## src/rtl/urng_arbiter_if.sv

```systemverilog
// Purpose: bundles the requester-side handshake and the generator-side signals of urng_arbiter.
// Latency: none; this is wiring only.
// Backpressure: none here; requesters hold a delivery by keeping req high without ack.
//
// Ports (the modports are seen from urng_arbiter):
//   master : req, ack, gen_u1, gen_u2 in; gen_en, u1, u2, valid, gnt_id, ready, served out
//   slave  : the mirror of master, used by the consumers and the generator
interface urng_arbiter_if #(
  parameter int NREQ = 4,
  parameter int IDW  = 2
);
  logic [NREQ-1:0] req;
  logic [NREQ-1:0] ack;
  logic            gen_en;
  logic [31:0]     gen_u1;
  logic [31:0]     gen_u2;
  logic [31:0]     u1;
  logic [31:0]     u2;
  logic [NREQ-1:0] valid;
  logic [IDW-1:0]  gnt_id;
  logic            ready;
  logic [31:0]     served;

  modport master (
    input  req, ack, gen_u1, gen_u2,
    output gen_en, u1, u2, valid, gnt_id, ready, served
  );

  modport slave (
    output req, ack, gen_u1, gen_u2,
    input  gen_en, u1, u2, valid, gnt_id, ready, served
  );
endinterface

```

## src/rtl/urng_arbiter.sv

```systemverilog
// Purpose: round-robin sharing of one step-enabled U1/U2 uniform generator among NREQ consumers.
// Latency: req sampled in IDLE at edge n -> generator steps at n+1 -> valid[i] high after n+2.
// Backpressure: the sample is held in HOLD until ack[gnt_id], or dropped if req[gnt_id] falls.
//
// Ports:
//   clk, rst : single rising-edge clock; synchronous active-high reset
//   bus      : urng_arbiter_if.master carrying req/ack, gen_en/gen_u1/gen_u2,
//              u1/u2/valid/gnt_id, ready and the served counter
// After reset the generator is stepped WARMUP times with nothing delivered, so the
// first served words are decorrelated from the generator's fixed seeds.
module urng_arbiter #(
  parameter int NREQ   = 4,
  parameter int IDW    = 2,
  parameter int WARMUP = 16
) (
  input  logic           clk,
  input  logic           rst,
  urng_arbiter_if.master bus
);

  localparam logic [15:0]   WARM_LIM = 16'(WARMUP);
  localparam logic [IDW:0]  NREQ_W   = (IDW+1)'(NREQ);
  localparam logic [IDW-1:0] LAST_ID = IDW'(NREQ - 1);

  typedef enum logic [2:0] {
    ST_WARM,
    ST_IDLE,
    ST_STEP,
    ST_WAIT,
    ST_HOLD
  } state_t;

  state_t          state_q, state_d;
  logic [15:0]     warm_cnt_q, warm_cnt_d;
  logic [IDW-1:0]  ptr_q, ptr_d;
  logic [IDW-1:0]  gnt_q, gnt_d;
  logic            gen_en_q, gen_en_d;
  logic            ready_q, ready_d;
  logic [31:0]     u1_q, u1_d;
  logic [31:0]     u2_q, u2_d;
  logic [31:0]     served_q, served_d;
  logic [NREQ-1:0] valid_q, valid_d;

  // Round-robin pick: first requester at or after ptr, wrapping modulo NREQ.
  // cand is one bit wider than an index so ptr+k never overflows before the wrap.
  logic           pick_found;
  logic [IDW-1:0] pick_id;
  logic [IDW:0]   cand;

  always_comb begin
    pick_found = 1'b0;
    pick_id    = ptr_q;
    cand       = '0;
    for (int k = 0; k < NREQ; k++) begin
      cand = {1'b0, ptr_q} + (IDW+1)'(k);
      if (cand >= NREQ_W) begin
        cand = cand - NREQ_W;
      end
      if (!pick_found && bus.req[cand[IDW-1:0]]) begin
        pick_found = 1'b1;
        pick_id    = cand[IDW-1:0];
      end
    end
  end

  // Pointer moves past the last grant whether it was acked or abandoned.
  logic [IDW-1:0] ptr_after_gnt;
  assign ptr_after_gnt = (gnt_q == LAST_ID) ? '0 : gnt_q + 1'b1;

  always_comb begin
    state_d    = state_q;
    warm_cnt_d = warm_cnt_q;
    ptr_d      = ptr_q;
    gnt_d      = gnt_q;
    gen_en_d   = 1'b0;
    ready_d    = ready_q;
    u1_d       = u1_q;
    u2_d       = u2_q;
    served_d   = served_q;
    valid_d    = valid_q;

    unique case (state_q)
      ST_WARM: begin
        ready_d = 1'b0;
        if (warm_cnt_q == WARM_LIM) begin
          state_d = ST_IDLE;
          ready_d = 1'b1;
        end else begin
          gen_en_d   = 1'b1;
          warm_cnt_d = warm_cnt_q + 16'd1;
        end
      end

      ST_IDLE: begin
        if (pick_found) begin
          gnt_d    = pick_id;
          gen_en_d = 1'b1;
          state_d  = ST_STEP;
        end
      end

      // The generator advances on this edge; its new words are visible in WAIT.
      ST_STEP: begin
        state_d = ST_WAIT;
      end

      ST_WAIT: begin
        u1_d    = bus.gen_u1;
        u2_d    = bus.gen_u2;
        valid_d = NREQ'(1) << gnt_q;
        state_d = ST_HOLD;
      end

      // ack wins over a simultaneous req drop; foreign ack bits are ignored.
      ST_HOLD: begin
        if (bus.ack[gnt_q]) begin
          valid_d  = '0;
          served_d = served_q + 32'd1;
          ptr_d    = ptr_after_gnt;
          state_d  = ST_IDLE;
        end else if (!bus.req[gnt_q]) begin
          valid_d = '0;
          ptr_d   = ptr_after_gnt;
          state_d = ST_IDLE;
        end
      end

      default: begin
        state_d = ST_WARM;
      end
    endcase
  end

  always_ff @(posedge clk) begin
    if (rst) begin
      state_q    <= ST_WARM;
      warm_cnt_q <= '0;
      ptr_q      <= '0;
      gnt_q      <= '0;
      gen_en_q   <= 1'b0;
      ready_q    <= 1'b0;
      u1_q       <= '0;
      u2_q       <= '0;
      served_q   <= '0;
      valid_q    <= '0;
    end else begin
      state_q    <= state_d;
      warm_cnt_q <= warm_cnt_d;
      ptr_q      <= ptr_d;
      gnt_q      <= gnt_d;
      gen_en_q   <= gen_en_d;
      ready_q    <= ready_d;
      u1_q       <= u1_d;
      u2_q       <= u2_d;
      served_q   <= served_d;
      valid_q    <= valid_d;
    end
  end

  assign bus.gen_en = gen_en_q;
  assign bus.ready  = ready_q;
  assign bus.u1     = u1_q;
  assign bus.u2     = u2_q;
  assign bus.valid  = valid_q;
  assign bus.gnt_id = gnt_q;
  assign bus.served = served_q;

endmodule

```

## src/flat_wrapper.sv

```systemverilog
// flat-port wrapper written by rule: the top's interface ports become plain ports
module urng_arbiter_flat 
#(
  parameter int NREQ   = 4,
  parameter int IDW    = 2,
  parameter int WARMUP = 16
)
  (clk, rst, bus_req, bus_ack, bus_gen_u1, bus_gen_u2, bus_gen_en, bus_u1, bus_u2, bus_valid, bus_gnt_id, bus_ready, bus_served);
  urng_arbiter_if #(.NREQ(NREQ), .IDW(IDW)) bus_i ();
  input  logic clk;
  input  logic rst;
  input wire logic [$bits(bus_i.req)-1:0] bus_req;
  input wire logic [$bits(bus_i.ack)-1:0] bus_ack;
  input wire logic [$bits(bus_i.gen_u1)-1:0] bus_gen_u1;
  input wire logic [$bits(bus_i.gen_u2)-1:0] bus_gen_u2;
  output wire logic [$bits(bus_i.gen_en)-1:0] bus_gen_en;
  output wire logic [$bits(bus_i.u1)-1:0] bus_u1;
  output wire logic [$bits(bus_i.u2)-1:0] bus_u2;
  output wire logic [$bits(bus_i.valid)-1:0] bus_valid;
  output wire logic [$bits(bus_i.gnt_id)-1:0] bus_gnt_id;
  output wire logic [$bits(bus_i.ready)-1:0] bus_ready;
  output wire logic [$bits(bus_i.served)-1:0] bus_served;
  assign bus_i.req = bus_req;
  assign bus_i.ack = bus_ack;
  assign bus_i.gen_u1 = bus_gen_u1;
  assign bus_i.gen_u2 = bus_gen_u2;
  assign bus_gen_en = bus_i.gen_en;
  assign bus_u1 = bus_i.u1;
  assign bus_u2 = bus_i.u2;
  assign bus_valid = bus_i.valid;
  assign bus_gnt_id = bus_i.gnt_id;
  assign bus_ready = bus_i.ready;
  assign bus_served = bus_i.served;
  urng_arbiter #(.NREQ(NREQ), .IDW(IDW), .WARMUP(WARMUP)) u_core (.clk(clk), .rst(rst), .bus(bus_i));
endmodule
```

## config.mk

```make
export PLATFORM = asap7
export DESIGN_NAME = urng_arbiter_flat
export DESIGN_NICKNAME = d
export VERILOG_FILES = /design/src/rtl/urng_arbiter_if.sv /design/src/rtl/urng_arbiter.sv /design/src/flat_wrapper.sv
export SDC_FILE = /design/constraint.sdc
export NUM_CORES = 1
export LEC_CHECK = 0
export CAP_MARGIN = 40
export CORE_ASPECT_RATIO = 0.8
export CORE_MARGIN = 1.5
export CORE_UTILIZATION = 55
export CORNER = BC
export DETAILED_ROUTE_END_ITERATION = 16
export DONT_BUFFER_PORTS = 1
export PLACE_DENSITY = 0.75
export SYNTH_ARGS = -nofsm -noshare
export SYNTH_HDL_FRONTEND = slang
export SYNTH_SLANG_ARGS = --single-unit
export TNS_END_PERCENT = 5
```

## constraint.sdc

```tcl
# times in ps, capacitances in fF
create_clock -name clk -period 550 [get_ports clk]
set_input_delay 27.5 -clock clk [delete_from_list [all_inputs] [get_ports clk]]
set_output_delay 27.5 -clock clk [all_outputs]
set_load 0.5 [all_outputs]
```

* Word level (Yosys, flattened, before mapping)
Index checks and enable logic that the tools add are counted.
** Word-level totals
- Register bits after elaboration :: 125
- Bits in latches :: 0
- RAM bits :: 0
- Memory bits (read-only) :: 0
- Output and inout port bits :: 104
- Memories kept :: 0
** Cells by class
- Add/sub/neg operators :: 10
- Multiply operators :: 0
- Div/mod/pow operators :: 0
- Order comparisons :: 9
- Equality and inequality tests :: 10
- Shift operators :: 1
- Muxes and demuxes :: 39
- Bitwise gates (word level) :: 1
- Reductions and logical operators :: 14
** Operator list (count)
- 32-bit by 1-bit adder with 32-bit output, second input constant :: 1
- 2-bit 2-to-1 mux :: 11
- 16-bit by 1-bit adder with 16-bit output, second input constant :: 1
- 16-bit by 5-bit equality test with 1-bit output, second input constant :: 1
- 2-bit by 3-bit < comparator with 1-bit output, second input constant :: 5
- 3-bit one-hot mux with 5 select lines :: 1
- 1-bit 2-to-1 mux :: 13
- 1-bit binary-select mux with 2-bit select :: 6
- 3-bit 2-to-1 mux :: 4
- 2-bit AND reduction :: 5
- 3-bit greater-or-equal comparator, second input constant :: 3
- 4-bit 2-to-1 mux :: 2
- 4-bit one-hot mux with 2 select lines :: 1
- 2-bit by 1-bit subtractor with 2-bit output, second input constant :: 4
- 2-bit by 2-bit adder with 3-bit output, second input constant :: 2
- 3-bit by 2-bit equality test with 1-bit output, second input constant :: 2
- 2-bit by 1-bit != test with 1-bit output, second input constant :: 3
- 1-bit by 2-bit left shift with 4-bit output, first input constant :: 1
- 2-bit by 1-bit adder with 3-bit output, second input constant :: 1
- 3-bit by 1-bit equality test with 1-bit output, second input constant :: 1
- 3-bit equality test, second input constant :: 1
- 2-bit by 3-bit greater-or-equal comparator with 1-bit output, second input constant :: 1
- 1-bit logical AND :: 3
- 1-bit logical NOT :: 3
- other kinds (8) :: 8

* Depth between registers and ports, before layout
Gate-level depths: netlist (run 1).
- Depth in word-level cells :: 16
- Mapped depth :: 8
- Gate-level depth less buffers :: 5

* Worst setup path after synthesis (run 1)
No wires, ideal clock.
- Path type :: register to register
- Start :: register u_core.served_q[2] (netlist: u_core.bus.served[2])
- End :: register u_core.served_q[29] (netlist: u_core.bus.served[29])
- Setup time :: 14.8 ps
- Arrival :: 213.2 ps
- Data required time :: 535.2 ps
- Setup slack :: 322.0 ps
- Stages on the path, launching flop included :: 6
- Cell sequence :: DFFHQNx1 > OR4x2 > OR4x2 > OR5x1 > OR5x1 > OAI21x1
** On the way
- Longest elaborated chain between the ends :: 1
** Ends and longest elaborated chain
- from (decl) :: RTL line urng_arbiter.sv:41 : logic [31:0] served_q, served_d;
- from (signal assigned) :: RTL line urng_arbiter.sv:155 : served_q <= served_d;
- 32-bit by 1-bit adder with 32-bit output :: RTL line urng_arbiter.sv:118 : served_d = served_q + 32'd1;
No other way between the ends.
A chain may end at the register's enable or synchronous reset.

* Worst setup path in the final report (run 1)
- Start :: register u_core.gnt_q[0] (netlist: u_core.bus.gnt_id[0])
- End :: register u_core.served_q[15] (netlist: u_core.bus.served[15])
** On the way
- Longest elaborated chain between the ends :: 3
** Ends and longest elaborated chain
- from (decl) :: RTL line urng_arbiter.sv:36 : logic [IDW-1:0] gnt_q, gnt_d;
- from (signal assigned) :: RTL line urng_arbiter.sv:150 : gnt_q <= gnt_d;
- 1-bit binary-select mux with 2-bit select :: RTL line urng_arbiter.sv:116 : if (bus.ack[gnt_q]) begin
- 1-bit 2-to-1 mux (not written as such) :: RTL line urng_arbiter.sv:116
- 2-bit AND reduction (no line)
No other way between the ends. The select of a mux whose other input is x is not followed.

==> summary.md, run 1 <==
| Metric | Value |
|---|---|
| Status | `completed` |
| Boundary Pins | `178` |
| Final Worst Setup Slack | `296.9 ps` |
| Maximum vdd ir drop | `4.322 mV` |
| Fmax achieved | `3.951 GHz` |
| Fin cells | `846` |
| Wire length per cell | `2.294 µm` |
| Share of the synthesized area in the top cell type | `41.54%` |
| Fin crit period | `253.1 ps` |
| Clk_skew | `5.392 ps` |
| TNS Setup | `0 ps` |
| Startpoint types | `flip-flop` |
| Rel. slew slack | `52.93%` |
| Die Span Y | `14.30 µm` |
| Hold WC Path Type | `input pin to flip-flop` |
| Placed cell count | `724` |
| HPWL after DPL | `1.339 mm` |
| Layout cell share with drive strength beyond 1 | `44.24%` |
| PortBufs | `0` |
| Final setup violating endpoints | `0` |
| Wire length on M3 | `899 µm` |
| TritonCTS Buffers | `17` |
| Crit. End Element | `flip-flop` |
| Synth cell types | `31` |
| Fin. Hold Viols | `0` |
| Largest net degree at the start of global routing | `69` |
| Wl on M2 | `682 µm` |
| M4 routed wirelength | `228 µm` |
| Final net count | `826` |
| Worst Hold Depth | `3` |
| Gpl congestion | `0.5333` |
| Pre-antenna DRT Iters | `4` |
| Unrepaired setup endpoints after global routing | `no` |
| Crit share post-route | `46.02%` |
| Routed WL | `1.941 mm` |
| Seq cells post-synth | `125` |
| Mapped cell area | `87.76 µm²` |
| Clock Latency Late Sink | `63 ps` |
| Gate Count Post-Synth | `684` |
| H-Tree Depth | `4` |
| Leading area contributor after synthesis | `DFFHQNx1` |
| Die width | `17.12 µm` |
| Root Driver | `BUFx4` |
| CTS hold repair buffers | `69` |
| Vias in the first global route | `5706` |
| Maxcap violations | `0` |
| Leakage | `67.23 nW` |
| Core area | `156.0 µm²` |
| Syn avg cell area | `0.1283 µm²` |
| Avg Vias per Cell | `7.673` |
| CTS max path bufs | `2` |
| Synth area leaders | `DFFHQNx1 42%, OA211x2 9.4%, OR2x2 7.9%` |
| Vias | `6491` |
| Post-route DRC violation count | `0` |
| Grt total ovfl | `0` |
| Sink Count | `125` |
| Most common library cell in the layout ignoring fill and taps | `DFFHQNx1` |
| Fin. max-slew vios | `0` |
| Yosys warning total | `1` |
| Die ar. | `244.8 µm²` |
| Register-to-Register Path Depth | `5` |
| CTS tree | `built` |
| Worst slew pin tran | `150.6 ps` |
| # diodes | `0` |
| Worst Setup Path Type | `flip-flop to flip-flop` |
| Pre-CTS setup slack | `301.9 ps` |
| Core Rows | `41` |
| Post-synthesis sequential area ratio | `41.54%` |
| Critical path required time | `606 ps` |
| Global-route wire length before repair | `2.963 mm` |
| Reg clk slew, reported paths | `12 ps` |
| Power density over the cells | `8647 nW/µm²` |
| Syn-to-layout area delta | `14.67%` |
| Initial Util | `56.25%` |
| Final core utilization | `64.50%` |
| Arr. time, crit path | `309 ps` |
| Cts repair resizes | `0` |
| Final antenna-violating net count | `0` |
| DRT iter0 DRCs | `141` |
| Leading cell types in the layout, fill and taps excluded | `125 x DFFHQNx1, 116 x INVx1, 91 x BUFx2` |
| Syn Nets | `758` |
| GRT Total Usage | `9.106%` |
| Crit-path max FO | `14` |
| Post CTS Setup Buffer Count | `0` |
[stage by stage]
step	hold slack, ps	power [mW]	cell area, µm²
4_1_cts	0.4101	0.8679	99.03
3_5_place_dp	26.37	0.3950	87.52
6_report	2.299	0.8701	100.6
2_1_floorplan	34.78	0.3941	87.76
5_1_grt	0.08317	0.8858	100.6
3_3_place_gp	26.54	0.3928	86.88
[worst max-delay path: stages, from the launching register on]
cell and delay (ps):
DFFHQNx1 56, INVx2 28, AOI211x1 29, OR5x1 80
OA21x2 33, OA21x2 17
[flip-flops by register name, indices dropped and copies added, names as in the netlist]
| register | cells |
|---|---|
| u_core.bus.u2 | 32 |
| u_core.bus.u1 | 32 |
| u_core.bus.gen_en | 1 |
| u_core.bus.ready | 1 |
| u_core.state_q | 3 |
| u_core.bus.gnt_id | 2 |
| u_core.bus.served | 32 |
| u_core.bus.valid | 4 |
| u_core.ptr_q | 2 |
| u_core.warm_cnt_q | 16 |
[power breakdown]
| group | internal (mW) | switching (mW) |
|---|---|---|
| Sequential | 0.350 | 0.00438 |
| Clock | 0.313 | 0.156 |
| Combinational | 0.0241 | 0.0223 |
[per-layer routing]
| metal | GRT usage (%) | part of all wire [%] |
|---|---|---|
| M4 | 4.652 | 12 |
| M3 | 17.25 | 46 |
| M6 | 0 | 0 |
| M2 | 19.20 | 35 |
| M7 | 0 | 0 |
| M5 | 3.696 | 6.7 |
[final timing paths]
check / slack, ps / startpoint / to
worst max-delay path: 297 / u_core.bus.gnt_id[0] / u_core.bus.served[15]
worst min-delay path: 2 / bus_gen_u2[5] / u_core.bus.u2[5]
worst max register to register: 297 / u_core.bus.gnt_id[0] / u_core.bus.served[15]
worst min register to register: 38 / u_core.bus.ready / u_core.bus.ready
[cell usage after synthesis (all sizes together)]
cell type / n
AND2: 9
AND3: 24
AND4: 13
AND5: 12
AO21: 9
AO211: 2
AO31: 1
AOI21: 5
AOI211: 6
BUF: 46
DFFHQN: 125
INV: 119
NAND2: 17
NAND3: 1
NOR2: 12
NOR3: 8
OA21: 22
OA211: 71
OA31: 12
OAI21: 15
OR2: 79
OR3: 32
OR4: 22
OR5: 14
XNOR2: 4
XOR2: 4
[cells by family after synthesis]
family          Yosys count  synth area share (%)
buf+inv                 165                 9.902
flops                   125                 41.54
xor+xnor                  8                 1.462
compound gates          143                 20.53
simple gates            243                 26.57
[area by class of cell]
cell class | count | area (µm²)
timing repair buffer | 95 | 7.450
fill | 668 | 55.39
clock buffer | 24 | 5.817
clock inverter | 7 | 0.6561
inverter | 119 | 5.249
sequential | 125 | 36.45
tap | 82 | 2.391
multi-input combinational | 394 | 42.62
Power figures use the tool's default switching activity.
==> inputs of run 2 (changes only) <==
--- a/config.mk
+++ b/config.mk
@@ -12,7 +12,7 @@
 export CORNER = BC
 export DETAILED_ROUTE_END_ITERATION = 16
 export DONT_BUFFER_PORTS = 1
-export PLACE_DENSITY = 0.75
+export PLACE_DENSITY = 0.78
 export SYNTH_ARGS = -nofsm -noshare
 export SYNTH_HDL_FRONTEND = slang
 export SYNTH_SLANG_ARGS = --single-unit
==> constraint.sdc (replaced) <==
# times in ps, capacitances in fF
create_clock -name clk -period 227 [get_ports clk]
set_input_delay 11.35 -clock clk [delete_from_list [all_inputs] [get_ports clk]]
set_output_delay 11.35 -clock clk [all_outputs]
set_load 0.5 [all_outputs]
==> summary.md, run 2 (synthesis results as in run 1) <==
| Metric | Value |
|---|---|
| Slowest cell delay on critical path | `42 ps` |
| Die Span Y | `14.30 µm` |
| Final Instance Area | `112.0 µm²` |
| Register-to-Register Path Depth | `8` |
| DRT iter0 DRCs | `162` |
| Global-route wire length before repair | `3.233 mm` |
| Critical path buffers and inverters | `5` |
| Root Driver | `BUFx4` |
| Vias | `7341` |
| TNS Setup | `-39.24 ps` |
| Sink Count | `125` |
| HPWL after DPL | `1.378 mm` |
| Crit path max-delay family | `buffers and inverters` |
| # diodes | `0` |
| Final setup violating endpoints | `22` |
| CP max stage cell | `DFFHQNx1` |
| Final net count | `974` |
| Arr. time, crit path | `289 ps` |
| Worst Hold Depth | `4` |
| Power density over the cells | `17730 nW/µm²` |
| Placed cell areas | `89.54 µm²` |
| Critical path required time | `283 ps` |
| Boundary Pins | `178` |
| Startpoint types | `flip-flop` |
| TritonCTS Buffers | `17` |
| Maximum vdd ir drop | `7.036 mV` |
| Grt total ovfl | `0` |
| Fin. Hold Viols | `0` |
| CTS tree | `built` |
| Leakage | `80.92 nW` |
| Avg Vias per Cell | `7.378` |
| Top Metal Used | `M5` |
| Clk_skew | `4.932 ps` |
| Crit-path max FO | `69` |
| CTS max path bufs | `2` |
| Post CTS Setup Buffer Count | `0` |
| Clock Latency Late Sink | `63 ps` |
| Worst Setup Path Type | `flip-flop to flip-flop` |
| Crit path cell chain | `BUFx3 -> INVx1 -> OR3x1 -> BUFx8 -> OR2x2 -> BUFx2 -> OA211x2 -> BUFx2` |
| WP depth | `8` |
| Rel. slew slack | `69.98%` |
| Syn-to-layout area delta | `27.68%` |
| GRT Total Usage | `9.976%` |
| Fin. max-slew vios | `0` |
| Crit share post-route | `102.3%` |
| Die ar. | `244.8 µm²` |
| Layout cell share with drive strength beyond 1 | `53.34%` |
| Failing checks | `negative setup slack` |
| Wire length per cell | `2.269 µm` |
| Initial Util | `56.25%` |
| Most used cell, CP | `BUFx2` |
| Core area | `156.0 µm²` |
| M4 routed wirelength | `283 µm` |
| Gpl congestion | `0.5654` |
| Routed WL | `2.258 mm` |
| Hold WC Path Type | `input pin to flip-flop` |
| Worst slew pin tran | `96.08 ps` |
| Final antenna-violating net count | `0` |
| Die width | `17.12 µm` |
| Pre-CTS setup slack | `4.891 ps` |
| Fin crit period | `232.2 ps` |
| Maxcap violations | `0` |
| Wire length on M3 | `1.107 mm` |
| Core Rows | `41` |
| Most common library cell in the layout ignoring fill and taps | `BUFx2` |
| Crit. End Element | `flip-flop` |
| H-Tree Depth | `4` |
| Reg clk slew, reported paths | `13 ps` |
| Final core utilization | `71.82%` |
| Pre-antenna DRT Iters | `4` |
| Vias in the first global route | `6369` |
| Wl on M2 | `708 µm` |
| Status | `finished, violations left` |
| Leading cell types in the layout, fill and taps excluded | `214 x BUFx2, 125 x DFFHQNx1, 116 x INVx1` |
| PortBufs | `0` |
| Fmax achieved | `4.308 GHz` |
| Unrepaired setup endpoints after global routing | `yes` |
| Final Worst Setup Slack | `-5.150 ps` |
| Largest net degree at the start of global routing | `70` |
| Post-route DRC violation count | `0` |
## run 2: where the power goes
group | internal, mW | switching (mW) | total, mW | leakage (nW)
sequential | 0.847 | 0.00791 | 0.855 | 20.6
clock | 0.580 | 0.425 | 1.00 | 5.24
combinational | 0.0638 | 0.0627 | 0.127 | 55.1
## run 2: what timing repair did
| action | 4_1_cts | 5_1_grt |
|---|---|---|
| endpoints found under the setup margin | 0 | 14 |
| hold endpoints to repair | 98 | 19 |
| resized for setup | 0 | 1 |
| hold buffers | 157 | 57 |
## run 2: through the flow
stage | power (mW) | hold WS, ps | std cells
detailed placement | 0.9600 | 10.61 | 749
global route | 2.022 | 2.231 | 995
floorplan | 0.9548 | 18.63 | 684
finish | 1.986 | 2.643 | 995
global placement | 0.9586 | 10.45 | 749
CTS | 1.973 | -26.61 | 938
## run 2: worst paths after layout
path / from / endpoint / slack, ps
worst max-delay path: u_core.state_q[2] / u_core.bus.u1[30] / -5
worst min-delay path: rst / u_core.bus.valid[0] / 3
worst max register to register: u_core.state_q[2] / u_core.bus.u1[30] / -5
worst min register to register: u_core.bus.ready / u_core.bus.ready / 38
## run 2: worst min-delay path, stage by stage
cell	delay (ps)
BUFx2	10
BUFx2	29
OR3x1	18
OAI21x1	7
## run 2: metal layers
layer | global-route usage, % | vias to the layer above
M1 | - | 2778
M3 | 19.74 | 621
M7 | 0 | -
M2 | 20.22 | 3788
M4 | 4.463 | 154
M5 | 4.494 | 0
M6 | 0 | 0
## run 2: area by class of cell
cell class / instances / area, µm²
Tap cell: 82 / 2.391
Clock buffer: 19 / 4.243
Timing Repair Buffer: 243 / 18.46
Multi-Input combinational cell: 394 / 42.62
Sequential cell: 125 / 36.45
Clock inverter: 13 / 2.639
Inverter: 119 / 5.249
Fill cell: 633 / 43.97
